===== src/rtl/stepper_pkg.sv =====
// Shared types and helpers for the stepper motion controller: FSM states,
// microstep encodings and the quarter-step position weight of one step.
package stepper_pkg;

    typedef enum logic [2:0] {
        ST_IDLE,
        ST_SETUP,
        ST_HIGH,
        ST_LOW,
        ST_FIN
    } state_t;

    localparam logic [3:0] MS_FULL    = 4'd1;
    localparam logic [3:0] MS_HALF    = 4'd2;
    localparam logic [3:0] MS_QUARTER = 4'd4;

    function automatic logic ms_legal(input logic [3:0] ms);
        return (ms == MS_FULL) || (ms == MS_HALF) || (ms == MS_QUARTER);
    endfunction

    // Quarter-steps covered by one step pulse at the given resolution.
    function automatic logic [2:0] pos_step(input logic [3:0] ms);
        case (ms)
            MS_FULL: return 3'd4;
            MS_HALF: return 3'd2;
            default: return 3'd1;
        endcase
    endfunction

endpackage


===== src/rtl/step_pulse_timer.sv =====
// Loadable down-counter shared by the SETUP, HIGH and LOW waits; a load of N
// keeps the terminal-count flag low for N cycles, so the state lasts N+1.
module step_pulse_timer #(
    parameter int W = 16
) (
    input  logic         clk,
    input  logic         rst_n,
    input  logic         load,
    input  logic [W-1:0] load_val,
    output logic         tc
);

    logic [W-1:0] count;

    // NOTE: sequential state uses non-blocking assignments so every register
    // samples the pre-edge values of its neighbours.
    always_ff @(posedge clk or negedge rst_n) begin
        if (!rst_n) begin
            count <= '0;
        end else if (load) begin
            count <= load_val;
        end else if (count != '0) begin
            count <= count - W'(1);
        end
    end

    assign tc = (count == '0);

endmodule


===== src/rtl/stepper_motion_controller.sv =====
// Move sequencer for one A3988 channel: accepts move commands, emits step
// pulses with guaranteed widths and dir setup, tracks position in quarter-steps.
module stepper_motion_controller
    import stepper_pkg::*;
#(
    parameter int STEP_HIGH_CYC = 20,
    parameter int DIR_SETUP_CYC = 4,
    parameter int CNT_W         = 16,
    parameter int POS_W         = 32
) (
    input  logic                    clk,
    input  logic                    rst_n,
    input  logic                    cmd_valid,
    output logic                    cmd_ready,
    input  logic [CNT_W-1:0]        cmd_steps,
    input  logic                    cmd_dir,
    input  logic [3:0]              cmd_microstep,
    input  logic [CNT_W-1:0]        cmd_period,
    input  logic                    abort,
    input  logic                    morph_transition,
    output logic                    step,
    output logic                    dir,
    output logic [3:0]              microstep,
    output logic                    busy,
    output logic                    done,
    output logic                    aborted,
    output logic                    cmd_err,
    output logic signed [POS_W-1:0] position
);

    localparam logic [CNT_W-1:0] HIGH_LOAD       = CNT_W'(STEP_HIGH_CYC - 1);
    localparam logic [CNT_W-1:0] SETUP_LOAD_IDLE = CNT_W'(DIR_SETUP_CYC);
    localparam logic [CNT_W-1:0] SETUP_LOAD_STEP = CNT_W'(DIR_SETUP_CYC - 1);
    localparam logic [CNT_W:0]   MIN_PERIOD      = (CNT_W+1)'(2 * STEP_HIGH_CYC);
    localparam logic [CNT_W:0]   HIGH_CYC_W      = (CNT_W+1)'(STEP_HIGH_CYC);
    localparam logic [CNT_W:0]   MIN_LOW         = (CNT_W+1)'(3);

    state_t           state, next_state;
    logic             tmr_load, tmr_tc;
    logic [CNT_W-1:0] tmr_val;

    logic             dir_l;
    logic [3:0]       ms_l;
    logic [CNT_W-1:0] period_l;
    logic [CNT_W-1:0] remaining;
    logic             align_flag, aligned, abort_pend;
    logic [1:0]       align_cnt;
    logic [1:0]       morph_q;
    logic             morph_sync;

    logic             accept, cmd_legal;
    logic             go_setup, fin_abort, enter_fin;
    logic             setup_dir, need_align, align_fault, need_setup;
    logic [3:0]       setup_ms;
    logic [CNT_W:0]   period_eff, low_raw, low_cyc;
    logic [CNT_W-1:0] low_load;

    assign accept     = cmd_valid & cmd_ready;
    assign cmd_legal  = ms_legal(cmd_microstep);
    assign morph_sync = morph_q[1];

    // The first SETUP of a move decides from the live command, later ones
    // from the latched copy.
    assign setup_dir = (state == ST_IDLE) ? cmd_dir : dir_l;
    assign setup_ms  = (state == ST_IDLE) ? cmd_microstep : ms_l;

    // Moving into quarter mode is always safe; coarser modes need one
    // quarter-step alignment pulse per move unless the channel is at a boundary.
    assign need_align  = (setup_ms != microstep) && (setup_ms != MS_QUARTER) &&
                         !morph_sync && !(aligned && (state != ST_IDLE));
    assign align_fault = need_align && (align_cnt == 2'd3);
    assign need_setup  = (dir != dir_l) || (microstep != ms_l);

    assign period_eff = ({1'b0, period_l} > MIN_PERIOD) ? {1'b0, period_l} : MIN_PERIOD;
    assign low_raw    = period_eff - HIGH_CYC_W;
    assign low_cyc    = (low_raw < MIN_LOW) ? MIN_LOW : low_raw;
    assign low_load   = CNT_W'(low_cyc - (CNT_W+1)'(1));
    assign enter_fin  = (next_state == ST_FIN) && (state != ST_FIN);

    step_pulse_timer #(.W(CNT_W)) u_timer (
        .clk      (clk),
        .rst_n    (rst_n),
        .load     (tmr_load),
        .load_val (tmr_val),
        .tc       (tmr_tc)
    );

    always_ff @(posedge clk or negedge rst_n) begin
        if (!rst_n) state <= ST_IDLE;
        else        state <= next_state;
    end

    // NOTE: every signal written here gets a default first, so no path
    // leaves one unassigned and no latch is inferred.
    always_comb begin
        next_state = state;
        go_setup   = 1'b0;
        fin_abort  = 1'b0;
        tmr_load   = 1'b0;
        tmr_val    = '0;
        case (state)
            ST_IDLE: begin
                if (accept && cmd_legal) begin
                    if (cmd_steps == '0) next_state = ST_FIN;
                    else                 go_setup   = 1'b1;
                end
            end
            ST_SETUP: begin
                if (abort) begin
                    next_state = ST_FIN;
                    fin_abort  = 1'b1;
                end else if (tmr_tc) begin
                    next_state = ST_HIGH;
                    tmr_load   = 1'b1;
                    tmr_val    = HIGH_LOAD;
                end
            end
            ST_HIGH: begin
                // A pulse always runs its full width; abort is honoured after.
                if (tmr_tc) begin
                    if (abort || abort_pend) begin
                        next_state = ST_FIN;
                        fin_abort  = 1'b1;
                    end else begin
                        next_state = ST_LOW;
                        tmr_load   = 1'b1;
                        tmr_val    = low_load;
                    end
                end
            end
            ST_LOW: begin
                if (abort) begin
                    next_state = ST_FIN;
                    fin_abort  = 1'b1;
                end else if (tmr_tc) begin
                    if (align_flag)                     go_setup   = 1'b1;
                    else if (remaining == CNT_W'(1))    next_state = ST_FIN;
                    else if (need_setup)                go_setup   = 1'b1;
                    else begin
                        next_state = ST_HIGH;
                        tmr_load   = 1'b1;
                        tmr_val    = HIGH_LOAD;
                    end
                end
            end
            ST_FIN:  next_state = ST_IDLE;
            default: next_state = ST_IDLE;
        endcase

        if (go_setup) begin
            if (align_fault) begin
                next_state = ST_FIN;
                fin_abort  = 1'b1;
            end else begin
                next_state = ST_SETUP;
                tmr_load   = 1'b1;
                tmr_val    = (state == ST_IDLE) ? SETUP_LOAD_IDLE : SETUP_LOAD_STEP;
            end
        end
    end

    always_ff @(posedge clk or negedge rst_n) begin
        if (!rst_n) begin
            morph_q <= 2'b00;
        end else begin
            morph_q <= {morph_q[0], morph_transition};
        end
    end

    always_ff @(posedge clk or negedge rst_n) begin
        if (!rst_n) begin
            cmd_ready  <= 1'b1;
            busy       <= 1'b0;
            step       <= 1'b0;
            dir        <= 1'b0;
            microstep  <= MS_FULL;
            done       <= 1'b0;
            aborted    <= 1'b0;
            cmd_err    <= 1'b0;
            position   <= '0;
            dir_l      <= 1'b0;
            ms_l       <= MS_FULL;
            period_l   <= '0;
            remaining  <= '0;
            align_flag <= 1'b0;
            aligned    <= 1'b0;
            abort_pend <= 1'b0;
            align_cnt  <= 2'd0;
        end else begin
            cmd_ready <= (next_state == ST_IDLE);
            busy      <= (next_state != ST_IDLE);
            step      <= (next_state == ST_HIGH);
            done      <= enter_fin;
            aborted   <= enter_fin && fin_abort;
            cmd_err   <= accept && !cmd_legal;

            if (accept && cmd_legal) begin
                dir_l      <= cmd_dir;
                ms_l       <= cmd_microstep;
                period_l   <= cmd_period;
                remaining  <= cmd_steps;
                aligned    <= 1'b0;
                align_flag <= 1'b0;
                abort_pend <= 1'b0;
            end

            if ((state == ST_HIGH) && abort) abort_pend <= 1'b1;

            if ((state == ST_LOW) && tmr_tc && !abort) begin
                if (align_flag) align_flag <= 1'b0;
                else            remaining  <= remaining - CNT_W'(1);
            end

            // Consecutive alignment attempts count until the channel reports a boundary.
            if (morph_sync) align_cnt <= 2'd0;

            if ((next_state == ST_SETUP) && (state != ST_SETUP)) begin
                dir <= setup_dir;
                if (need_align) begin
                    microstep  <= MS_QUARTER;
                    align_flag <= 1'b1;
                    aligned    <= 1'b1;
                    align_cnt  <= align_cnt + 2'd1;
                end else begin
                    microstep  <= setup_ms;
                end
            end

            if ((next_state == ST_HIGH) && (state != ST_HIGH)) begin
                if (dir) position <= position + POS_W'(pos_step(microstep));
                else     position <= position - POS_W'(pos_step(microstep));
            end
        end
    end

endmodule

===== config.mk =====
export PLATFORM = asap7
export DESIGN_NAME = stepper_motion_controller
export DESIGN_NICKNAME = d
export VERILOG_FILES = /design/src/rtl/stepper_pkg.sv /design/src/rtl/step_pulse_timer.sv /design/src/rtl/stepper_motion_controller.sv
export SDC_FILE = /design/constraint.sdc
export NUM_CORES = 1
export LEC_CHECK = 0
export BUFFER_PORTS_ARGS = -buffer_cell BUFx4_ASAP7_75t_R
export CORE_ASPECT_RATIO = 1.4
export CORE_UTILIZATION = 54
export CORNER = BC
export CTS_CLUSTER_DIAMETER = 30
export DETAILED_ROUTE_END_ITERATION = 10
export PLACE_DENSITY = 0.75
export SLEW_MARGIN = 30
export SYNTH_ARGS = -nofsm -noshare
export SYNTH_HDL_FRONTEND = slang
export SYNTH_SLANG_ARGS = --single-unit

===== constraint.sdc =====
# times in ps, capacitances in fF
create_clock -name clk -period 490 [get_ports clk]
set_input_delay 49 -clock clk [delete_from_list [all_inputs] [get_ports clk]]
set_output_delay 49 -clock clk [all_outputs]
set_load 2 [all_outputs]

==> results of run 1 <==
==> Yosys cell counts, types with 3 or more instances <==
library cell,n,share of area
AND5x1,9,0.0091
OR4x1,13,0.011
XOR2x2,3,0.0042
NAND3x1,6,0.0083
AND4x1,39,0.034
BUFx6f,8,0.010
OR3x1,33,0.025
OA211x2,10,0.010
AO21x1,93,0.071
OAI21x1,5,0.0051
BUFx3,6,0.0045
NOR3x1,4,0.0056
XNOR2x2,59,0.082
AO32x1,11,0.011
BUFx2,49,0.031
OA31x2,6,0.011
OAI22x1,5,0.0063
AO222x2,5,0.0076
AO22x1,11,0.013
AOI21x1,9,0.0091
DFFASRHQNx1,105,0.34
OR5x1,16,0.016
AND2x2,53,0.040
AND3x1,44,0.033
NOR2x1,31,0.024
XNOR2x1,12,0.018
AO221x1,3,0.0038
OA21x2,47,0.042
OR2x2,10,0.0076
INVx1,106,0.040
NAND2x1,30,0.023
==> power by group through the flow <==
| stage | Clock, W | Sequential [W] | Combinational [W] |
|---|---|---|---|
| 6_report | 0.000193 | 0.000496 | 0.000786 |
| 5_1_grt | 0.000204 | 0.000503 | 0.000818 |
| 4_1_cts | 0.000196 | 0.000497 | 0.000783 |
| 3_5_place_dp | 0 | 0.000505 | 0.000780 |
| 3_3_place_gp | 0 | 0.000505 | 0.000776 |
| 2_1_floorplan | 0 | 0.000462 | 0.000747 |
==> cell usage in the layout (no fill, tap or decap), types with 6 or more instances in the layout <==
cell,instances
OR2x2,10
NOR2x1,31
AND5x1,9
NAND2x1,30
BUFx4,93
AND3x1,44
OR4x1,13
DFFASRHQNx1,105
AND4x1,39
OA211x2,10
AND2x2,53
OR5x1,16
OA21x2,47
AO32x1,11
XNOR2x1,12
TIEHIx1,105
AO22x1,11
OA31x2,6
OR3x1,33
XNOR2x2,59
AOI21x1,9
AO21x1,93
INVx1,106
NAND3x1,6
==> registers in the layout, indices dropped and copies added, names as in the netlist <==
name,cells
morph_q,2
step,1
align_flag,1
state,2
u_timer.count,16
ms_l,4
done,1
position,32
cmd_err,1
dir_l,1
busy,1
abort_pend,1
microstep,4
remaining,16
period_l,16
align_cnt,2
dir,1
aborted,1
aligned,1
cmd_ready,1
==> per-layer routing <==
metal	part of all wire	routed length, um
M2	0.35	757
M3	0.54	1161
M4	0.075	160
M5	0.027	57
M6	0	0
M7	0	0
==> cell type report <==
class | instances | area [um2]
Multi-Input combinational cell | 590 | 65.20
Fill cell | 1178 | 79.84
Tap cell | 126 | 3.674
Timing Repair Buffer | 91 | 9.637
Inverter | 109 | 4.841
Tie cell | 105 | 4.593
Sequential cell | 105 | 39.80
Clock buffer | 13 | 1.575
Clock inverter | 3 | 0.2624
==> repair_timing <==
item,CTS,global route
hold endpoints to repair,1,0
hold buffers,1,0
endpoints found under the setup margin,0,0
==> metrics by stage <==
stage                     setup slack, ps  instances  utilization  hold slack (ps)
after floorplan                     17.21        974            -            23.21
after global placement              94.37       1123       0.6066            34.95
after detailed placement            90.44       1123       0.6066            35.09
after CTS                           85.59       1140       0.6157            9.332
after global routing                75.85       1142       0.6188          0.03520
final                               82.69       1142       0.6188            2.071
==> how the worst max path moves through the flow <==
stage                          endpoint
2_1_floorplan  position[30]$_DFFE_PN0P_
3_3_place_gp   position[26]$_DFFE_PN0P_
3_5_place_dp   position[26]$_DFFE_PN0P_
4_1_cts        position[26]$_DFFE_PN0P_
5_1_grt        position[26]$_DFFE_PN0P_
6_report       position[26]$_DFFE_PN0P_
==> critical path, stage by stage, from the launching register on <==
cell,delay [ps]
DFFASRHQNx1,65
AND2x2,29
AO21x1,16
OA21x2,15
FAx1,23
INVx1,23
AO21x1,19
AND2x2,17
AO21x2,24
OA31x2,28
OR5x1,34
OA211x2,33
OA211x2,25
OA21x2,18
XNOR2x2,20
==> logic make-up (layout without fill, tap and decap cells) <==
logic type                 after synthesis  count (layout)  synth area share
adders and majority gates                2               2          0.002906
and+or+nand+nor                        298             298            0.2539
other                                    1             105         0.0003791
AOI/OAI and AO/OA                      216             216            0.2039
buffers and inverters                  174             216           0.08959
xor gates and xnor gates                74              74            0.1044
DFF                                    105             105            0.3450
==> flow_metrics.env, run 1 <==
export IMPL_grtUsagem3=0.2108
export IMPL_p_comb_frac=0.533
export IMPL_root_buffer="BUFx4"
export IMPL_path_max_fanout=9
export IMPL_dp_hpwl_mm=1.574
export IMPL_finalInstanceArea_um2=129.6
export IMPL_grt_setup_unrepaired="no"
export IMPL_route_detailed_drc=0
export IMPL_io_buffers=84
export IMPL_crit_start="microstep[3]$_DFFE_PN0P_"
export IMPL_clkLatencyLatePin_ps=51
export IMPL_ir_worst_vdd_mv=4.005
export IMPL_nets=1054
export IMPL_yosysUniqueCellTypes=50
export IMPL_hold_viol_final=0
export IMPL_area_growth_pct=12.31
export IMPL_status="complete, no violations"
export IMPL_grt_total_usage=0.09457
export IMPL_endpoint_kind="register"
export IMPL_mappedNetlistArea_um2=115.4
export IMPL_ant_nets=0
export IMPL_r2r_end="position[26]$_DFFE_PN0P_"
export IMPL_postSynthCellCount=870
export IMPL_slew_viol_final=0
export IMPL_p_clk_frac=0.131
export IMPL_start_util=0.5510
export IMPL_clk_path_buf_depth=2
export IMPL_numCtsBuffers=9
export IMPL_drt_first_pass_iters=4
export IMPL_fin_skew_ps=4.483
export IMPL_r2r_start="microstep[3]$_DFFE_PN0P_"
export IMPL_use_m4=0.02194
export IMPL_power_total_w=0.001474
export IMPL_hold_class="primary input to asynchronous set/reset pin"
export IMPL_reg2reg_slack_ps=83
export IMPL_tns_ps=0
export IMPL_cp_arrival_ps=445
export IMPL_ys_ff_latch=105
export IMPL_pwr_share_seq=0.336
export IMPL_period_minus_slack_ps=407.3
export IMPL_globalRouteOverflowTotal=0
export IMPL_switching_share=0.3834
export IMPL_tightest_slew_ps=160.6
export IMPL_max_freq_mhz=2455
export IMPL_gp_congestion=0.5712
export IMPL_seq_area_frac_synth=0.3450
export IMPL_busiest_layer="M3"
export IMPL_cts_tree="built"
export IMPL_synthArstFlopShare=1.000
export IMPL_grt_pass1_wl_mm=3.488
export IMPL_drive_above_1_share=0.3179
export IMPL_crit_type="register to register"
export IMPL_die_area_um2=277.0
export IMPL_avgRoutedWirePerCell_um=1.871
export IMPL_power_density_nw_per_um2=11380
export IMPL_max_cap_viol_count=0
export IMPL_routed_wl_mm=2.137
export IMPL_n_antenna_cell=0
export IMPL_p_leak_nw=76.05
export IMPL_vias=8185
export IMPL_slew_headroom=0.4982
export IMPL_start_kind="register"
export IMPL_rows=63
export IMPL_p_int_w=0.0009090
export IMPL_reg2reg_depth=14
export IMPL_grt_pass1_vias=7439
export IMPL_syn_area_per_cell_um2=0.1326
export IMPL_h_tree_depth=3
export IMPL_via_per_inst=7.167
export IMPL_die_h_um=19.30
export IMPL_io_pins=85
export IMPL_cts_reportedPaths_clkPinSlew_ps=23
export IMPL_coreArea_um2=209.4
export IMPL_cts_sinks=105
export IMPL_place_area_um2=127.0
export IMPL_ys_flop_type="DFFASRHQNx1"
export IMPL_setup_viol=0
export IMPL_period_share=0.8312
export IMPL_drt_first_iter_violations=197
export IMPL_ys_warn_count=1
export IMPL_grt_max_degree=106
export IMPL_cp_data_required_time_ps=527
export IMPL_die_x_um=14.35
export IMPL_m2_usage=0.2014
export IMPL_p_switching_w=0.0005654
export IMPL_cts_setup_buffers=0
export IMPL_postCtsResizedCells=0
(Power assumes the default switching activity.)
==> run 2, diff against run 1 <==
==> constraint.sdc (replaced) <==
# times in ps, capacitances in fF
create_clock -name clk -period 390 [get_ports clk]
set_input_delay 39 -clock clk [delete_from_list [all_inputs] [get_ports clk]]
set_output_delay 39 -clock clk [all_outputs]
set_load 2 [all_outputs]
==> flow_metrics.env, run 2 (synthesis gave the netlist of run 1 again) <==
export IMPL_status="complete, no violations"
export IMPL_setup_slack_ps=10.52
export IMPL_final_common_cell="INVx1"
export IMPL_route_detailed_drc=0
export IMPL_ir_worst_vdd_mv=5.311
export IMPL_h_tree_depth=3
export IMPL_drt_first_iter_violations=128
export IMPL_drive_above_1_share=0.3400
export IMPL_via_per_inst=7.155
export IMPL_nFillCells=1164
export IMPL_p_comb_frac=0.556
export IMPL_avgRoutedWirePerCell_um=1.850
export IMPL_layout_common_cells="106 x INVx1, 105 x DFFASRHQNx1, 105 x TIEHIx1, 93 x AO21x1, 93 x BUFx4"
export IMPL_crit_start="microstep[2]$_DFFE_PN0P_"
export IMPL_io_pins=85
export IMPL_grt_total_usage=0.09739
export IMPL_r2r_start="microstep[2]$_DFFE_PN0P_"
export IMPL_switching_share=0.3906
export IMPL_cts_sinks=105
export IMPL_p_int_w=0.001151
export IMPL_start_util=0.5510
export IMPL_cts_tree="built"
export IMPL_power_total_w=0.001890
export IMPL_largest_register_ff_count=32
export IMPL_pre_cts_ws_ps=2.642
export IMPL_globalRouteOverflowTotal=0
export IMPL_hold_viol_final=0
export IMPL_place_area_um2=128.4
export IMPL_endpoint_kind="register"
export IMPL_grt_setup_unrepaired="no"
export IMPL_ant_nets=0
export IMPL_gp_congestion=0.5535
export IMPL_reg2reg_slack_ps=11
export IMPL_tightest_slew_ps=186.1
export IMPL_setup_viol=0
export IMPL_area_growth_pct=14.68
export IMPL_max_cap_viol_count=0
export IMPL_fin_skew_ps=4.771
export IMPL_path_max_fanout=7
export IMPL_power_density_nw_per_um2=14280
export IMPL_root_buffer="BUFx4"
export IMPL_numCtsBuffers=9
export IMPL_drt_first_pass_iters=4
export IMPL_crit_end="position[26]$_DFFE_PN0P_"
export IMPL_grt_max_degree=85
export IMPL_io_buffers=84
export IMPL_n_antenna_cell=0
export IMPL_multi_input_area_um2=65.26
export IMPL_die_h_um=19.30
export IMPL_clkLatencyLatePin_ps=53
export IMPL_pwr_share_seq=0.321
export IMPL_clk_path_buf_depth=2
export IMPL_cts_reportedPaths_clkPinSlew_ps=25
export IMPL_reg2reg_depth=14
export IMPL_placed_cells=1137
export IMPL_largest_register="position"
export IMPL_dp_hpwl_mm=1.613
export IMPL_crit_type="register to register"
export IMPL_p_clk_frac=0.124
export IMPL_grt_pass1_vias=7636
export IMPL_nets=1088
export IMPL_slew_viol_final=0
export IMPL_cp_data_required_time_ps=429
export IMPL_grt_pass1_wl_mm=3.569
export IMPL_die_x_um=14.35
export IMPL_routed_top_layer="M5"
export IMPL_m2_length_um=768
export IMPL_wl_m3_mm=1.196
export IMPL_fin_cells=1176
export IMPL_p_leak_nw=78.05
export IMPL_period_share=0.9730
export IMPL_p_switching_w=0.0007380
export IMPL_rows=63
export IMPL_period_minus_slack_ps=379.5
export IMPL_start_kind="register"
export IMPL_coreArea_um2=209.4
export IMPL_slew_headroom=0.4184
export IMPL_regArea_um2=39.80
export IMPL_r2r_end="position[26]$_DFFE_PN0P_"
export IMPL_finalInstanceArea_um2=132.3
export IMPL_vias=8414
export IMPL_postCtsResizedCells=0
export IMPL_routed_wl_mm=2.176
export IMPL_hold_class="primary input to register"
export IMPL_dr_wl_m4_um=158
export IMPL_max_freq_mhz=2635
export IMPL_cp_arrival_ps=419
export IMPL_die_area_um2=277.0
run 2: cell count changes in the layout (fill, tap and decap cells not counted), sizes merged:
cell	change
INV	+1
CKINVDC	+2
BUF	+31
run 2: cell type report:
| type | count | area share |
|---|---|---|
| Inverter | 109 | 0.03702 |
| Clock buffer | 10 | 0.008264 |
| Tie cell | 105 | 0.03471 |
| Sequential cell | 105 | 0.3008 |
| Timing Repair Buffer | 125 | 0.09057 |
| Tap cell | 126 | 0.02777 |
| Clock inverter | 6 | 0.007713 |
| Multi-Input combinational cell | 590 | 0.4932 |
run 2: critical path, cell delays in order (launching register included):
cell and delay, ps:
DFFASRHQNx1 54, AND2x2 25, AO21x1 15, OA21x2 14, FAx1 20, INVx1 21, AO21x1 20, AND2x2 17
AO21x2 23, OA31x2 25, OR5x1 32, OA211x2 33, OA211x2 25, OA21x2 18, XNOR2x2 20
run 2: what timing repair did:
| action | 4_1_cts | 5_1_grt |
|---|---|---|
| hold buffers | 3 | 13 |
| hold endpoints to repair | 2 | 13 |
| pin swaps | 0 | 3 |
| setup endpoints to repair | 1 | 2 |
| setup buffers | 1 | 6 |
| gates cloned | 0 | 0 |
run 2: metal layers:
metal / track usage / vias up
M1: - / 3247
M2: 0.2069 / 4694
M6: 0 / 0
M7: 0 / -
M4: 0.02350 / 52
M5: 0.02355 / 0
M3: 0.2175 / 421
run 2: per-stage QoR:
step	util	hold WS, ps	setup TNS, ps
after CTS	0.6248	0.06242	0
after floorplan	-	13.21	-97.48
after global placement	0.6133	31.88	0
after detailed placement	0.6133	31.85	0
after global routing	0.6319	0.9369	0
final	0.6319	4.056	0
run 2: power by group through the flow:
stage	clock network [W]	logic [W]	registers, W
2_1_floorplan	0	0.000974	0.000581
3_3_place_gp	0	0.00101	0.000617
3_5_place_dp	0	0.00102	0.000618
4_1_cts	0.000235	0.00102	0.000606
5_1_grt	0.000248	0.00109	0.000616
6_report	0.000234	0.00105	0.000606
run 2: how the worst min path moves through the flow:
stage,startpoint,end,depth (start not counted)
3_5_place_dp,morph_q[0]$_DFF_PN0_,morph_q[1]$_DFF_PN0_,1
2_1_floorplan,rst_n,cmd_ready$_DFF_PN1_,0
6_report,cmd_dir,dir_l$_DFFE_PN0P_,2
5_1_grt,cmd_dir,dir_l$_DFFE_PN0P_,2
4_1_cts,cmd_period[1],period_l[1]$_DFFE_PN0P_,2
3_3_place_gp,morph_q[0]$_DFF_PN0_,morph_q[1]$_DFF_PN0_,1
